`config.mk`:
```
export PLATFORM = asap7
export DESIGN_NAME = clk_meter
export DESIGN_NICKNAME = d
export VERILOG_FILES = /design/src/rtl/clk_meter.sv
export SDC_FILE = /design/constraint.sdc
export NUM_CORES = 1
export LEC_CHECK = 0
export BUFFER_PORTS_ARGS = -buffer_cell BUFx2_ASAP7_75t_R
export CAP_MARGIN = 20
export CORE_MARGIN = 1
export CORE_UTILIZATION = 40
export CORNER = TC
export CTS_CLUSTER_SIZE = 12
export DETAILED_ROUTE_END_ITERATION = 10
export HOLD_SLACK_MARGIN = 5.0
export PLACE_DENSITY = 0.6
export SLEW_MARGIN = 15
export SYNTH_ARGS = -nofsm -noshare
export SYNTH_HDL_FRONTEND = slang
export SYNTH_SLANG_ARGS = --single-unit
```
`constraint.sdc`:
```
# times in ps, capacitances in fF
create_clock -name sysclk -period 325 [get_ports sysclk]
set_input_delay 48.75 -clock sysclk [delete_from_list [all_inputs] [get_ports sysclk]]
set_output_delay 48.75 -clock sysclk [all_outputs]
set_load 1 [all_outputs]
```
`src/rtl/clk_meter.sv`:
```
// clk_meter: measures period and high time of a slow clock/strobe in sysclk cycles.
// Ports:
//   sysclk    - system clock, all logic on posedge
//   reset     - asynchronous active-low reset
//   clk_in    - measured clock, asynchronous to sysclk
//   start     - one-cycle request to begin a measurement
//   period    - sysclk cycles between two consecutive detected rising edges
//   high_time - cycles within that period where synchronised clk_in was 1
//   valid     - one-cycle pulse, period/high_time updated
//   busy      - high while armed or measuring
//   timeout   - one-cycle pulse, measurement aborted
// Optional build macro CLK_METER_CONT_EN: continuous back-to-back measurement,
// a second start while busy stops it.
module clk_meter #(
    parameter int CNT_W       = 16,
    parameter int TIMEOUT     = 65535,
    parameter int SYNC_STAGES = 2
) (
    input  logic             sysclk,
    input  logic             reset,
    input  logic             clk_in,
    input  logic             start,
    output logic [CNT_W-1:0] period,
    output logic [CNT_W-1:0] high_time,
    output logic             valid,
    output logic             busy,
    output logic             timeout
);
`ifdef CLK_METER_CONT_EN
    localparam bit CONT = 1'b1;
`else
    localparam bit CONT = 1'b0;
`endif
    localparam logic [CNT_W-1:0] TMO  = CNT_W'(TIMEOUT);
    localparam logic [CNT_W-1:0] TMO1 = CNT_W'(TIMEOUT - 1);
    localparam logic [CNT_W-1:0] ONE  = CNT_W'(1);
    typedef enum logic [1:0] {IDLE, ARM, MEASURE} state_t;
    state_t                 state;
    logic [SYNC_STAGES-1:0] sync;
    logic                   s, s_d, rise;
    logic [CNT_W-1:0]       cnt, hcnt;
    assign s    = sync[SYNC_STAGES-1];
    assign rise = s & ~s_d;
    assign busy = state != IDLE;
    // cnt doubles as the ARM wait counter. In MEASURE it already includes the
    // current cycle, so on the closing rise it equals t1-t0 and hcnt covers
    // [t0,t1). Both stay <= TIMEOUT because reaching it aborts.
    always_ff @(posedge sysclk or negedge reset) begin
        if (!reset) begin
            state     <= IDLE;
            sync      <= '0;
            s_d       <= 1'b0;
            cnt       <= '0;
            hcnt      <= '0;
            period    <= '0;
            high_time <= '0;
            valid     <= 1'b0;
            timeout   <= 1'b0;
        end else begin
            sync    <= {sync[SYNC_STAGES-2:0], clk_in};
            s_d     <= s;
            valid   <= 1'b0;
            timeout <= 1'b0;
            case (state)
                IDLE: if (start) begin
                    state <= ARM;
                    cnt   <= '0;
                end
                ARM: if (CONT && start) begin
                    state <= IDLE;
                end else if (rise) begin
                    state <= MEASURE;
                    cnt   <= ONE;
                    hcnt  <= ONE;
                end else if (cnt == TMO1) begin
                    state   <= IDLE;
                    timeout <= 1'b1;
                end else begin
                    cnt <= cnt + ONE;
                end
                MEASURE: if (CONT && start) begin
                    state <= IDLE;
                end else if (rise) begin
                    period    <= cnt;
                    high_time <= hcnt;
                    valid     <= 1'b1;
                    state     <= CONT ? MEASURE : IDLE;
                    cnt       <= ONE;
                    hcnt      <= ONE;
                end else if (cnt == TMO) begin
                    state   <= IDLE;
                    timeout <= 1'b1;
                end else begin
                    cnt  <= cnt + ONE;
                    hcnt <= hcnt + CNT_W'(s);
                end
                default: state <= IDLE;
            endcase
        end
    end
endmodule

```
==> impl_results.html, run 1 <==
<table>
<tr><th>Metric</th><th>Value</th></tr>
<tr><th colspan="2">Status</th></tr>
<tr><td>Outcome</td><td>finished clean</td></tr>
<tr><th colspan="2">Setup path</th></tr>
<tr><td>Crit path max fanout</td><td>9</td></tr>
<tr><td>Startpoint class of the critical path</td><td>flip-flop</td></tr>
<tr><td>Gate family responsible for the most delay along the worst path</td><td>simple AND/OR/NAND/NOR gates</td></tr>
<tr><td>Dominant cell type by count on the critical path</td><td>BUFx3</td></tr>
<tr><td>Slowest CP cell</td><td>OR4x2</td></tr>
<tr><td>Data arrival at the endpoint of the critical path</td><td>approximately 370 ps</td></tr>
<tr><td>Slowest stage delay, CP</td><td>roughly 63 ps</td></tr>
<tr><td>Buffers plus inverters on the worst setup path</td><td>2</td></tr>
<tr><td>WP data required</td><td>approximately 380 ps</td></tr>
<tr><td>Cells traversed along the worst timing path</td><td>OR4x1 -&gt; OR4x2 -&gt; BUFx3 -&gt; OAI21x1 -&gt; BUFx3 -&gt; NAND2x1 -&gt; AO221x2</td></tr>
<tr><td>Crit Path Category</td><td>flip-flop to flip-flop</td></tr>
<tr><td>Critical path capture point type</td><td>flip-flop</td></tr>
<tr><th colspan="2">Finish</th></tr>
<tr><td>Share of layout cells above drive strength 1</td><td>0.3228</td></tr>
<tr><td>Core utilization of the finished layout</td><td>0.4840</td></tr>
<tr><td>Area growth from synthesis to final layout</td><td>19.36%</td></tr>
<tr><td>Count of nets after finishing</td><td>between 500 and 600</td></tr>
<tr><td>Antenna Cells</td><td>0</td></tr>
<tr><td>Final-layout fill cell count</td><td>753</td></tr>
<tr><th colspan="2">CTS</th></tr>
<tr><td>CTS root buf</td><td>BUFx4</td></tr>
<tr><td>Clock tree from TritonCTS</td><td>done</td></tr>
<tr><td>Longest Clk Path Bufs</td><td>2</td></tr>
<tr><td>Count of clock tree sinks</td><td>71</td></tr>
<tr><td>Clock buffer count from CTS</td><td>9</td></tr>
<tr><td>Clock-pin transition on the worst setup and hold timing paths</td><td>~22 ps</td></tr>
<tr><td>Depth of the CTS H-tree</td><td>3</td></tr>
<tr><td>Clock latency on the worst-skew pair</td><td>about 64 ps</td></tr>
<tr><th colspan="2">STA</th></tr>
<tr><td>Hold violation count in the final report</td><td>0</td></tr>
<tr><td>Setup repair after global routing missed its margin</td><td>no</td></tr>
<tr><td>Final max-slew violation count</td><td>0</td></tr>
<tr><td>Worst clock skew on the final layout</td><td>between 4 and 5 ps</td></tr>
<tr><td>Max_slew headroom</td><td>0.5684</td></tr>
<tr><td>Final setup violating endpoints</td><td>0</td></tr>
<tr><td>Accumulated negative setup slack</td><td>0 ps</td></tr>
<tr><td>Minimum hold slack</td><td>approximately 17 ps</td></tr>
<tr><td>Maximum clock frequency</td><td>3166 MHz</td></tr>
<tr><td>Slew at the pin closest to its max-slew limit</td><td>roughly 140 ps</td></tr>
<tr><td>Min Clock Period, post-route</td><td>approximately 320 ps</td></tr>
<tr><td>Period utilization</td><td>0.9718</td></tr>
<tr><th colspan="2">Place</th></tr>
<tr><td>Number of buffer cells added on primary ports</td><td>38</td></tr>
<tr><td>Post-DP HPWL</td><td>about 830 um</td></tr>
<tr><td>Global placement routability congestion</td><td>approximately 0.57</td></tr>
<tr><th colspan="2">Global routing</th></tr>
<tr><td>Via count of the first global-routing pass</td><td>approximately 3800</td></tr>
<tr><td>Global-route usage over all layers</td><td>0.07559</td></tr>
<tr><td>Overall overflow remaining after global route</td><td>0</td></tr>
<tr><td>Maximum number of pins on one net before global-route repair</td><td>44</td></tr>
<tr><td>Wire length of the first global-routing pass</td><td>1868 um</td></tr>
<tr><th colspan="2">Route</th></tr>
<tr><td>Uppermost layer routed</td><td>M5</td></tr>
<tr><td>Wire length per cell</td><td>about 1.8 um</td></tr>
<tr><td>M2 wire length</td><td>around 500 um</td></tr>
<tr><td>Number of design rule violations left after detail routing</td><td>0</td></tr>
<tr><td>M4 wire length</td><td>about 86 um</td></tr>
<tr><td>Detailed-routed wire length on M3</td><td>546 um</td></tr>
<tr><td>Initial drt markers</td><td>roughly 150</td></tr>
<tr><td>Number of iterations in the first detailed-routing pass</td><td>4</td></tr>
<tr><td>Antenna-violating nets left</td><td>0</td></tr>
<tr><td>Routed WL</td><td>around 1200 um</td></tr>
<tr><td>Vias</td><td>4183</td></tr>
<tr><td>Via-per-instance ratio</td><td>6.671</td></tr>
<tr><th colspan="2">Run</th></tr>
<tr><td>Max-cap check violation count</td><td>0</td></tr>
<tr><th colspan="2">Die</th></tr>
<tr><td>Area of the core</td><td>roughly 140 sq um</td></tr>
<tr><td>Floorplan die height</td><td>14.02 um</td></tr>
<tr><td>Chip Width</td><td>between 10 and 15 um</td></tr>
<tr><td>Count of pins on the block boundary</td><td>39</td></tr>
<tr><td>Row Count</td><td>44</td></tr>
<tr><td>Effective utilization at floorplan</td><td>0.4055</td></tr>
<tr><td>Floorplan die area</td><td>196.4 sq um</td></tr>
<tr><th colspan="2">Power</th></tr>
<tr><td>Leakage power</td><td>between 0.04 and 0.05 uW</td></tr>
<tr><td>Power density relative to cell area</td><td>about 15000 nW/um^2</td></tr>
<tr><td>Worst vdd rail ir drop</td><td>2.661 mV</td></tr>
<tr><td>Post-layout power</td><td>around 1000 uW</td></tr>
<tr><th colspan="2">Synth</th></tr>
<tr><td>Most used standard cells in the synthesized netlist</td><td>DFFASRHQNx1 (71), INVx1 (70), OA21x2 (42), AO21x1 (35), NAND2x1 (21)</td></tr>
<tr><td>Dominant cell type by area after synthesis</td><td>DFFASRHQNx1</td></tr>
<tr><td>Sequential-to-total area share from yosys stat</td><td>0.4660</td></tr>
<tr><td>Post-synth design cell area</td><td>57.75 sq um</td></tr>
<tr><td>Share of async-settable or async-resettable flops after synthesis</td><td>1.000</td></tr>
<tr><td>Leading post-synthesis cells by cell area</td><td>DFFASRHQNx1 (47%), OA21x2 (7.4%), AO21x1 (5.3%), INVx1 (5.3%), NAND2x1 (3.2%)</td></tr>
<tr><td>Most common cell in the synthesized netlist</td><td>DFFASRHQNx1</td></tr>
<tr><td>Ys flop type</td><td>DFFASRHQNx1</td></tr>
<tr><td>Fraction of post-synthesis cell area in the top cell type by area</td><td>0.4660</td></tr>
<tr><td>Instance count of the mapped netlist</td><td>between 400 and 500</td></tr>
<tr><td>Average cell area after synthesis</td><td>approximately 0.14 sq um</td></tr>
<tr><td>Distinct cell type count after synthesis</td><td>39</td></tr>
<tr><td>Seq cells post-synth</td><td>71</td></tr>
<tr><td>Syn. warnings</td><td>1</td></tr>
<tr><th colspan="2">Hold path</th></tr>
<tr><td>Worst hold path type</td><td>input pin to flip-flop</td></tr>
</table>
## worst paths after layout
path | start | end | slack [ps] | cells after the start
max in group asynchronous | reset | high_time[6]$_DFFE_PN0P_ | 202 | 3
min in group asynchronous | reset | period[7]$_DFFE_PN0P_ | 20 | 2
worst min-delay path | clk_in | sync[0]$_DFF_PN0_ | 17 | 3
worst max register to register | cnt[13]$_DFFE_PN0P_ | cnt[14]$_DFFE_PN0P_ | 9 | 7
worst max-delay path | cnt[13]$_DFFE_PN0P_ | cnt[14]$_DFFE_PN0P_ | 9 | 7
worst min register to register | sync[0]$_DFF_PN0_ | sync[1]$_DFF_PN0_ | 47 | 1
## cells in the final DEF, fill, tap and decap left out, types with 2 or more instances in the layout
cell	count
AOI211x1	3
AND5x1	4
OR3x1	12
NAND3x1	3
AOI22x1	6
OR5x1	6
OR4x2	2
BUFx2	45
NOR2x1	8
BUFx4	9
NOR3x1	5
OAI21x1	8
AO211x2	4
BUFx3	32
NAND2x1	21
OR2x2	9
OA211x2	10
AO221x2	2
INVx2	2
AO21x1	35
AND3x1	9
DFFASRHQNx1	71
OA21x2	42
AND4x1	5
BUFx10	4
OR4x1	13
INVx1	69
TIEHIx1	71
AND2x2	5
AOI21x1	8
AO221x1	5
## registers in the layout, summed over array words and instances (netlist names)
| signal | flops |
|---|---|
| s_d | 1 |
| high_time | 16 |
| timeout | 1 |
| valid | 1 |
| hcnt | 16 |
| cnt | 16 |
| state | 2 |
| period | 16 |
| sync | 2 |
## cell families after synthesis
kind of cell	share of synthesized area
buf+inv	0.09796
flops	0.4660
compound gates	0.2487
xor+xnor	0.002777
other cells	0.0007574
simple gates	0.1838
## per-stage QoR
step	area, sq um	setup WS (ps)	std cells
6_report	68.93	9.169	627
4_1_cts	68.60	5.023	624
3_3_place_gp	66.27	5.936	602
3_5_place_dp	66.27	-1.134	602
5_1_grt	68.93	0.8815	627
2_1_floorplan	60.81	5.226	473
## where the power goes
group / leakage (uW) / internal, uW / total [uW] / switching (uW)
clock network: 0.00230 / 98.5 / 190 / 91.0
registers: 0.0112 / 315 / 347 / 32.1
logic: 0.0350 / 233 / 471 / 238
## worst register-to-register path: cells and delay by family (launching register included)
kind                   cells  stage delay [ps]
AND/OR/NAND/NOR            3              128
buffers and inverters      2               63
flip-flops                 1               63
AO/OA/AOI/OAI              2               57
## routing by layer
layer,track usage,vias to the layer above
M1,-,1576
M2,0.1820,2394
M3,0.1409,178
M4,0.02236,35
M5,0.02674,0
M6,0,0
M7,0,-
## timing repair
item,4_1_cts,5_1_grt
setup buffers,3,2
pin swaps,1,1
hold buffers,3,1
gates resized for setup,1,2
endpoints found under the setup margin,2,11
hold endpoints to repair,2,1
## final cells by class
cell class	count	area, sq um	area share
clock buffers	15	1.750	0.02538
clock inverters	1	0.08748	0.001269
inverters	71	3.135	0.04547
multi-input cells	234	25.17	0.3651
flip-flops and latches	71	26.91	0.3904
well taps	88	2.566	0.03723
tie cells	71	3.106	0.04505
repair buffers	76	6.211	0.09010
No activity file was read; power rests on OpenSTA's default activity.
==> run 2, diff against run 1 <==
--- a/config.mk
+++ b/config.mk
@@ -13,7 +13,7 @@
 export CTS_CLUSTER_SIZE = 12
 export DETAILED_ROUTE_END_ITERATION = 10
 export HOLD_SLACK_MARGIN = 5.0
-export PLACE_DENSITY = 0.6
+export PLACE_DENSITY = 0.69
 export SLEW_MARGIN = 15
 export SYNTH_ARGS = -nofsm -noshare
 export SYNTH_HDL_FRONTEND = slang
==> impl_results.html, run 2 (synthesis results as in run 1) <==
<table>
<tr><th>Metric</th><th>Value</th></tr>
<tr><th colspan="2">Status</th></tr>
<tr><td>Outcome</td><td>finished clean (unchanged)</td></tr>
<tr><th colspan="2">Global routing</th></tr>
<tr><td>Via count of the first global-routing pass</td><td>3807 (was 3797)</td></tr>
<tr><td>Global-route usage over all layers</td><td>0.07266 (was 0.07559)</td></tr>
<tr><td>Maximum number of pins on one net before global-route repair</td><td>72 (was 44)</td></tr>
<tr><td>Wire length of the first global-routing pass</td><td>1825 um (was 1868 um)</td></tr>
<tr><td>Overall overflow remaining after global route</td><td>0 (unchanged)</td></tr>
<tr><th colspan="2">Hold path</th></tr>
<tr><td>Hold path startpoint</td><td>start (was clk_in)</td></tr>
<tr><td>Worst hold path type</td><td>input pin to flip-flop (unchanged)</td></tr>
<tr><td>Number of cells traversed by the worst hold path</td><td>3 (unchanged)</td></tr>
<tr><td>Hold EP</td><td>state[0]$_DFFE_PN0P_ (was sync[0]$_DFF_PN0_)</td></tr>
<tr><th colspan="2">STA</th></tr>
<tr><td>Accumulated negative setup slack</td><td>0 ps (unchanged)</td></tr>
<tr><td>Final max-slew violation count</td><td>0 (unchanged)</td></tr>
<tr><td>Setup repair after global routing missed its margin</td><td>no (unchanged)</td></tr>
<tr><td>Hold violation count in the final report</td><td>0 (unchanged)</td></tr>
<tr><td>Worst clock skew on the final layout</td><td>3.980 ps (was 4.297 ps)</td></tr>
<tr><td>Max_slew headroom</td><td>0.5907 (was 0.5684)</td></tr>
<tr><td>Min Clock Period, post-route</td><td>315.2 ps (was 315.8 ps)</td></tr>
<tr><td>Slew at the pin closest to its max-slew limit</td><td>131.0 ps (was 138.1 ps)</td></tr>
<tr><td>Final setup violating endpoints</td><td>0 (unchanged)</td></tr>
<tr><td>Maximum clock frequency</td><td>3172 MHz (was 3166 MHz)</td></tr>
<tr><td>Period utilization</td><td>0.9700 (was 0.9718)</td></tr>
<tr><th colspan="2">Route</th></tr>
<tr><td>Number of design rule violations left after detail routing</td><td>0 (unchanged)</td></tr>
<tr><td>Antenna-violating nets left</td><td>0 (unchanged)</td></tr>
<tr><td>M4 wire length</td><td>112 um (was 86 um)</td></tr>
<tr><td>Via-per-instance ratio</td><td>6.676 (was 6.671)</td></tr>
<tr><td>Number of iterations in the first detailed-routing pass</td><td>2 (was 4)</td></tr>
<tr><td>Detailed-routed wire length on M3</td><td>523 um (was 546 um)</td></tr>
<tr><td>Vias</td><td>4166 (was 4183)</td></tr>
<tr><td>M2 wire length</td><td>430 um (was 491 um)</td></tr>
<tr><td>Wire length per cell</td><td>1.755 um (was 1.842 um)</td></tr>
<tr><td>Routed WL</td><td>1095 um (was 1155 um)</td></tr>
<tr><td>Initial drt markers</td><td>83 (was 146)</td></tr>
<tr><th colspan="2">Place</th></tr>
<tr><td>Number of buffer cells added on primary ports</td><td>38 (unchanged)</td></tr>
<tr><td>Global placement routability congestion</td><td>0.5472 (was 0.5738)</td></tr>
<tr><td>Cell count after placement</td><td>603 (was 602)</td></tr>
<tr><td>Post-DP HPWL</td><td>796.6 um (was 833.5 um)</td></tr>
<tr><td>Area of placed instances</td><td>66.30 sq um (was 66.27 sq um)</td></tr>
<tr><th colspan="2">Setup path</th></tr>
<tr><td>Startpoint of the worst register-to-register path</td><td>cnt[12]$_DFFE_PN0P_ (was cnt[13]$_DFFE_PN0P_)</td></tr>
<tr><td>Slowest CP cell</td><td>DFFASRHQNx1 (was OR4x2)</td></tr>
<tr><td>Slowest stage delay, CP</td><td>67 ps (was 63 ps)</td></tr>
<tr><td>Buffers plus inverters on the worst setup path</td><td>1 (was 2)</td></tr>
<tr><td>Crit path max fanout</td><td>12 (was 9)</td></tr>
<tr><td>Crit Path Category</td><td>flip-flop to flip-flop (unchanged)</td></tr>
<tr><td>Data arrival at the endpoint of the critical path</td><td>373 ps (was 374 ps)</td></tr>
<tr><td>Cells traversed along the worst timing path</td><td>OR4x1 -&gt; OR4x1 -&gt; BUFx3 -&gt; OR3x1 -&gt; AND3x1 -&gt; AO32x1 (was OR4x1 -&gt; OR4x2 -&gt; BUFx3 -&gt; OAI21x1 -&gt; BUFx3 -&gt; NAND2x1 -&gt; AO221x2)</td></tr>
<tr><td>Reg2reg end</td><td>hcnt[13]$_DFFE_PN0P_ (was cnt[14]$_DFFE_PN0P_)</td></tr>
<tr><td>Startpoint class of the critical path</td><td>flip-flop (unchanged)</td></tr>
<tr><td>Gate family responsible for the most delay along the worst path</td><td>simple AND/OR/NAND/NOR gates (unchanged)</td></tr>
<tr><td>R2R cell count</td><td>6 (was 7)</td></tr>
<tr><td>WP data required</td><td>382 ps (was 383 ps)</td></tr>
<tr><td>Dominant cell type by count on the critical path</td><td>OR4x1 (was BUFx3)</td></tr>
<tr><td>Register-to-Register Setup Slack</td><td>10 ps (was 9 ps)</td></tr>
<tr><td>Critical path capture point type</td><td>flip-flop (unchanged)</td></tr>
<tr><th colspan="2">Finish</th></tr>
<tr><td>Share of layout cells above drive strength 1</td><td>0.3153 (was 0.3228)</td></tr>
<tr><td>Area growth from synthesis to final layout</td><td>18.66% (was 19.36%)</td></tr>
<tr><td>Cell area after layout</td><td>68.53 sq um (was 68.93 sq um)</td></tr>
<tr><td>Antenna Cells</td><td>0 (unchanged)</td></tr>
<tr><td>Final-layout fill cell count</td><td>748 (was 753)</td></tr>
<tr><td>Final Non-Filler Cells</td><td>624 (was 627)</td></tr>
<tr><td>Count of nets after finishing</td><td>536 (was 538)</td></tr>
<tr><td>Commonest cells after routing, fill and taps aside</td><td>DFFASRHQNx1 (71), TIEHIx1 (71), INVx1 (69), OA21x2 (42), BUFx2 (41) (was DFFASRHQNx1 (71), TIEHIx1 (71), INVx1 (69), BUFx2 (45), OA21x2 (42))</td></tr>
<tr><th colspan="2">CTS</th></tr>
<tr><td>Clock buffer count from CTS</td><td>9 (unchanged)</td></tr>
<tr><td>Clock-pin transition on the worst setup and hold timing paths</td><td>23 ps (was 22 ps)</td></tr>
<tr><td>CTS root buf</td><td>BUFx4 (unchanged)</td></tr>
<tr><td>Count of clock tree sinks</td><td>71 (unchanged)</td></tr>
<tr><td>Depth of the CTS H-tree</td><td>3 (unchanged)</td></tr>
<tr><td>Longest Clk Path Bufs</td><td>2 (unchanged)</td></tr>
<tr><td>Clock latency on the worst-skew pair</td><td>64 ps (about the same)</td></tr>
<tr><td>Clock tree from TritonCTS</td><td>done (unchanged)</td></tr>
<tr><th colspan="2">Run</th></tr>
<tr><td>Max-cap check violation count</td><td>0 (unchanged)</td></tr>
<tr><th colspan="2">Die</th></tr>
<tr><td>Effective utilization at floorplan</td><td>0.4055 (unchanged)</td></tr>
<tr><td>Floorplan die area</td><td>196.4 sq um (unchanged)</td></tr>
<tr><td>Floorplan die height</td><td>14.02 um (unchanged)</td></tr>
<tr><td>Chip Width</td><td>14.02 um (unchanged)</td></tr>
<tr><td>Count of pins on the block boundary</td><td>39 (unchanged)</td></tr>
<tr><td>Row Count</td><td>44 (unchanged)</td></tr>
<tr><td>Area of the core</td><td>142.4 sq um (unchanged)</td></tr>
<tr><th colspan="2">Power</th></tr>
<tr><td>Leakage power</td><td>0.04771 uW (was 0.04857 uW)</td></tr>
<tr><td>Power density relative to cell area</td><td>14580 nW/um^2 (was 14620 nW/um^2)</td></tr>
<tr><td>Worst vdd rail ir drop</td><td>3.164 mV (was 2.661 mV)</td></tr>
</table>
-- run 2: per-layer routing --
metal	GRT usage	share of wire	vias to the layer above
M7	0	0	-
M6	0	0	0
M5	0.02292	0.026	0
M4	0.02440	0.10	34
M3	0.1406	0.48	263
M2	0.1684	0.39	2298
M1	-	-	1571
-- run 2: area by class of cell --
type,count,area (sq um),share of cell area
clock inverter,2,0.1458,0.002128
timing repair buffer,74,5.949,0.08681
clock buffer,13,1.575,0.02298
tap,88,2.566,0.03745
multi-input combinational,234,25.14,0.3668
sequential,71,26.91,0.3928
inverter,71,3.135,0.04574
tie,71,3.106,0.04532
-- run 2: stage by stage --
stage	setup WS (ps)	hold slack [ps]	utilization	total power [uW]
after detailed placement	1.813	47.74	0.4655	822.1
after CTS	10.98	7.017	0.4811	1003
after global routing	1.693	6.115	0.4812	1042
after floorplan	5.226	27.59	-	713.0
after global placement	8.682	47.29	0.4655	817.0
final	9.754	7.710	0.4812	999.0
-- run 2: where the power goes --
| part | switching, uW | internal [uW] |
|---|---|---|
| logic | 239 | 234 |
| clock network | 88.5 | 91.0 |
| registers | 31.2 | 315 |
-- run 2: worst reg2reg max path, stage by stage (launching register included) --
cell         delay (ps)
DFFASRHQNx1          67
OR4x1                46
OR4x1                39
BUFx3                32
OR3x1                55
AND3x1               35
AO32x1               35
-- run 2: worst max path at each step --
stage,slack [ps],startpoint,endpoint,depth (start not counted)
after floorplan,5,cnt[5]$_DFFE_PN0P_,cnt[15]$_DFFE_PN0P_,6
after global placement,9,cnt[12]$_DFFE_PN0P_,cnt[1]$_DFFE_PN0P_,6
after detailed placement,2,cnt[12]$_DFFE_PN0P_,cnt[14]$_DFFE_PN0P_,6
after CTS,11,cnt[12]$_DFFE_PN0P_,hcnt[13]$_DFFE_PN0P_,6
after global routing,2,cnt[12]$_DFFE_PN0P_,hcnt[13]$_DFFE_PN0P_,6
final,10,cnt[12]$_DFFE_PN0P_,hcnt[13]$_DFFE_PN0P_,6
-- run 2: repair_timing --
action,CTS,global route
setup buffers,4,0
hold endpoints to repair,1,0
hold buffers,2,0
resized for setup,0,1
pin swaps,1,0
setup endpoints to repair,2,3
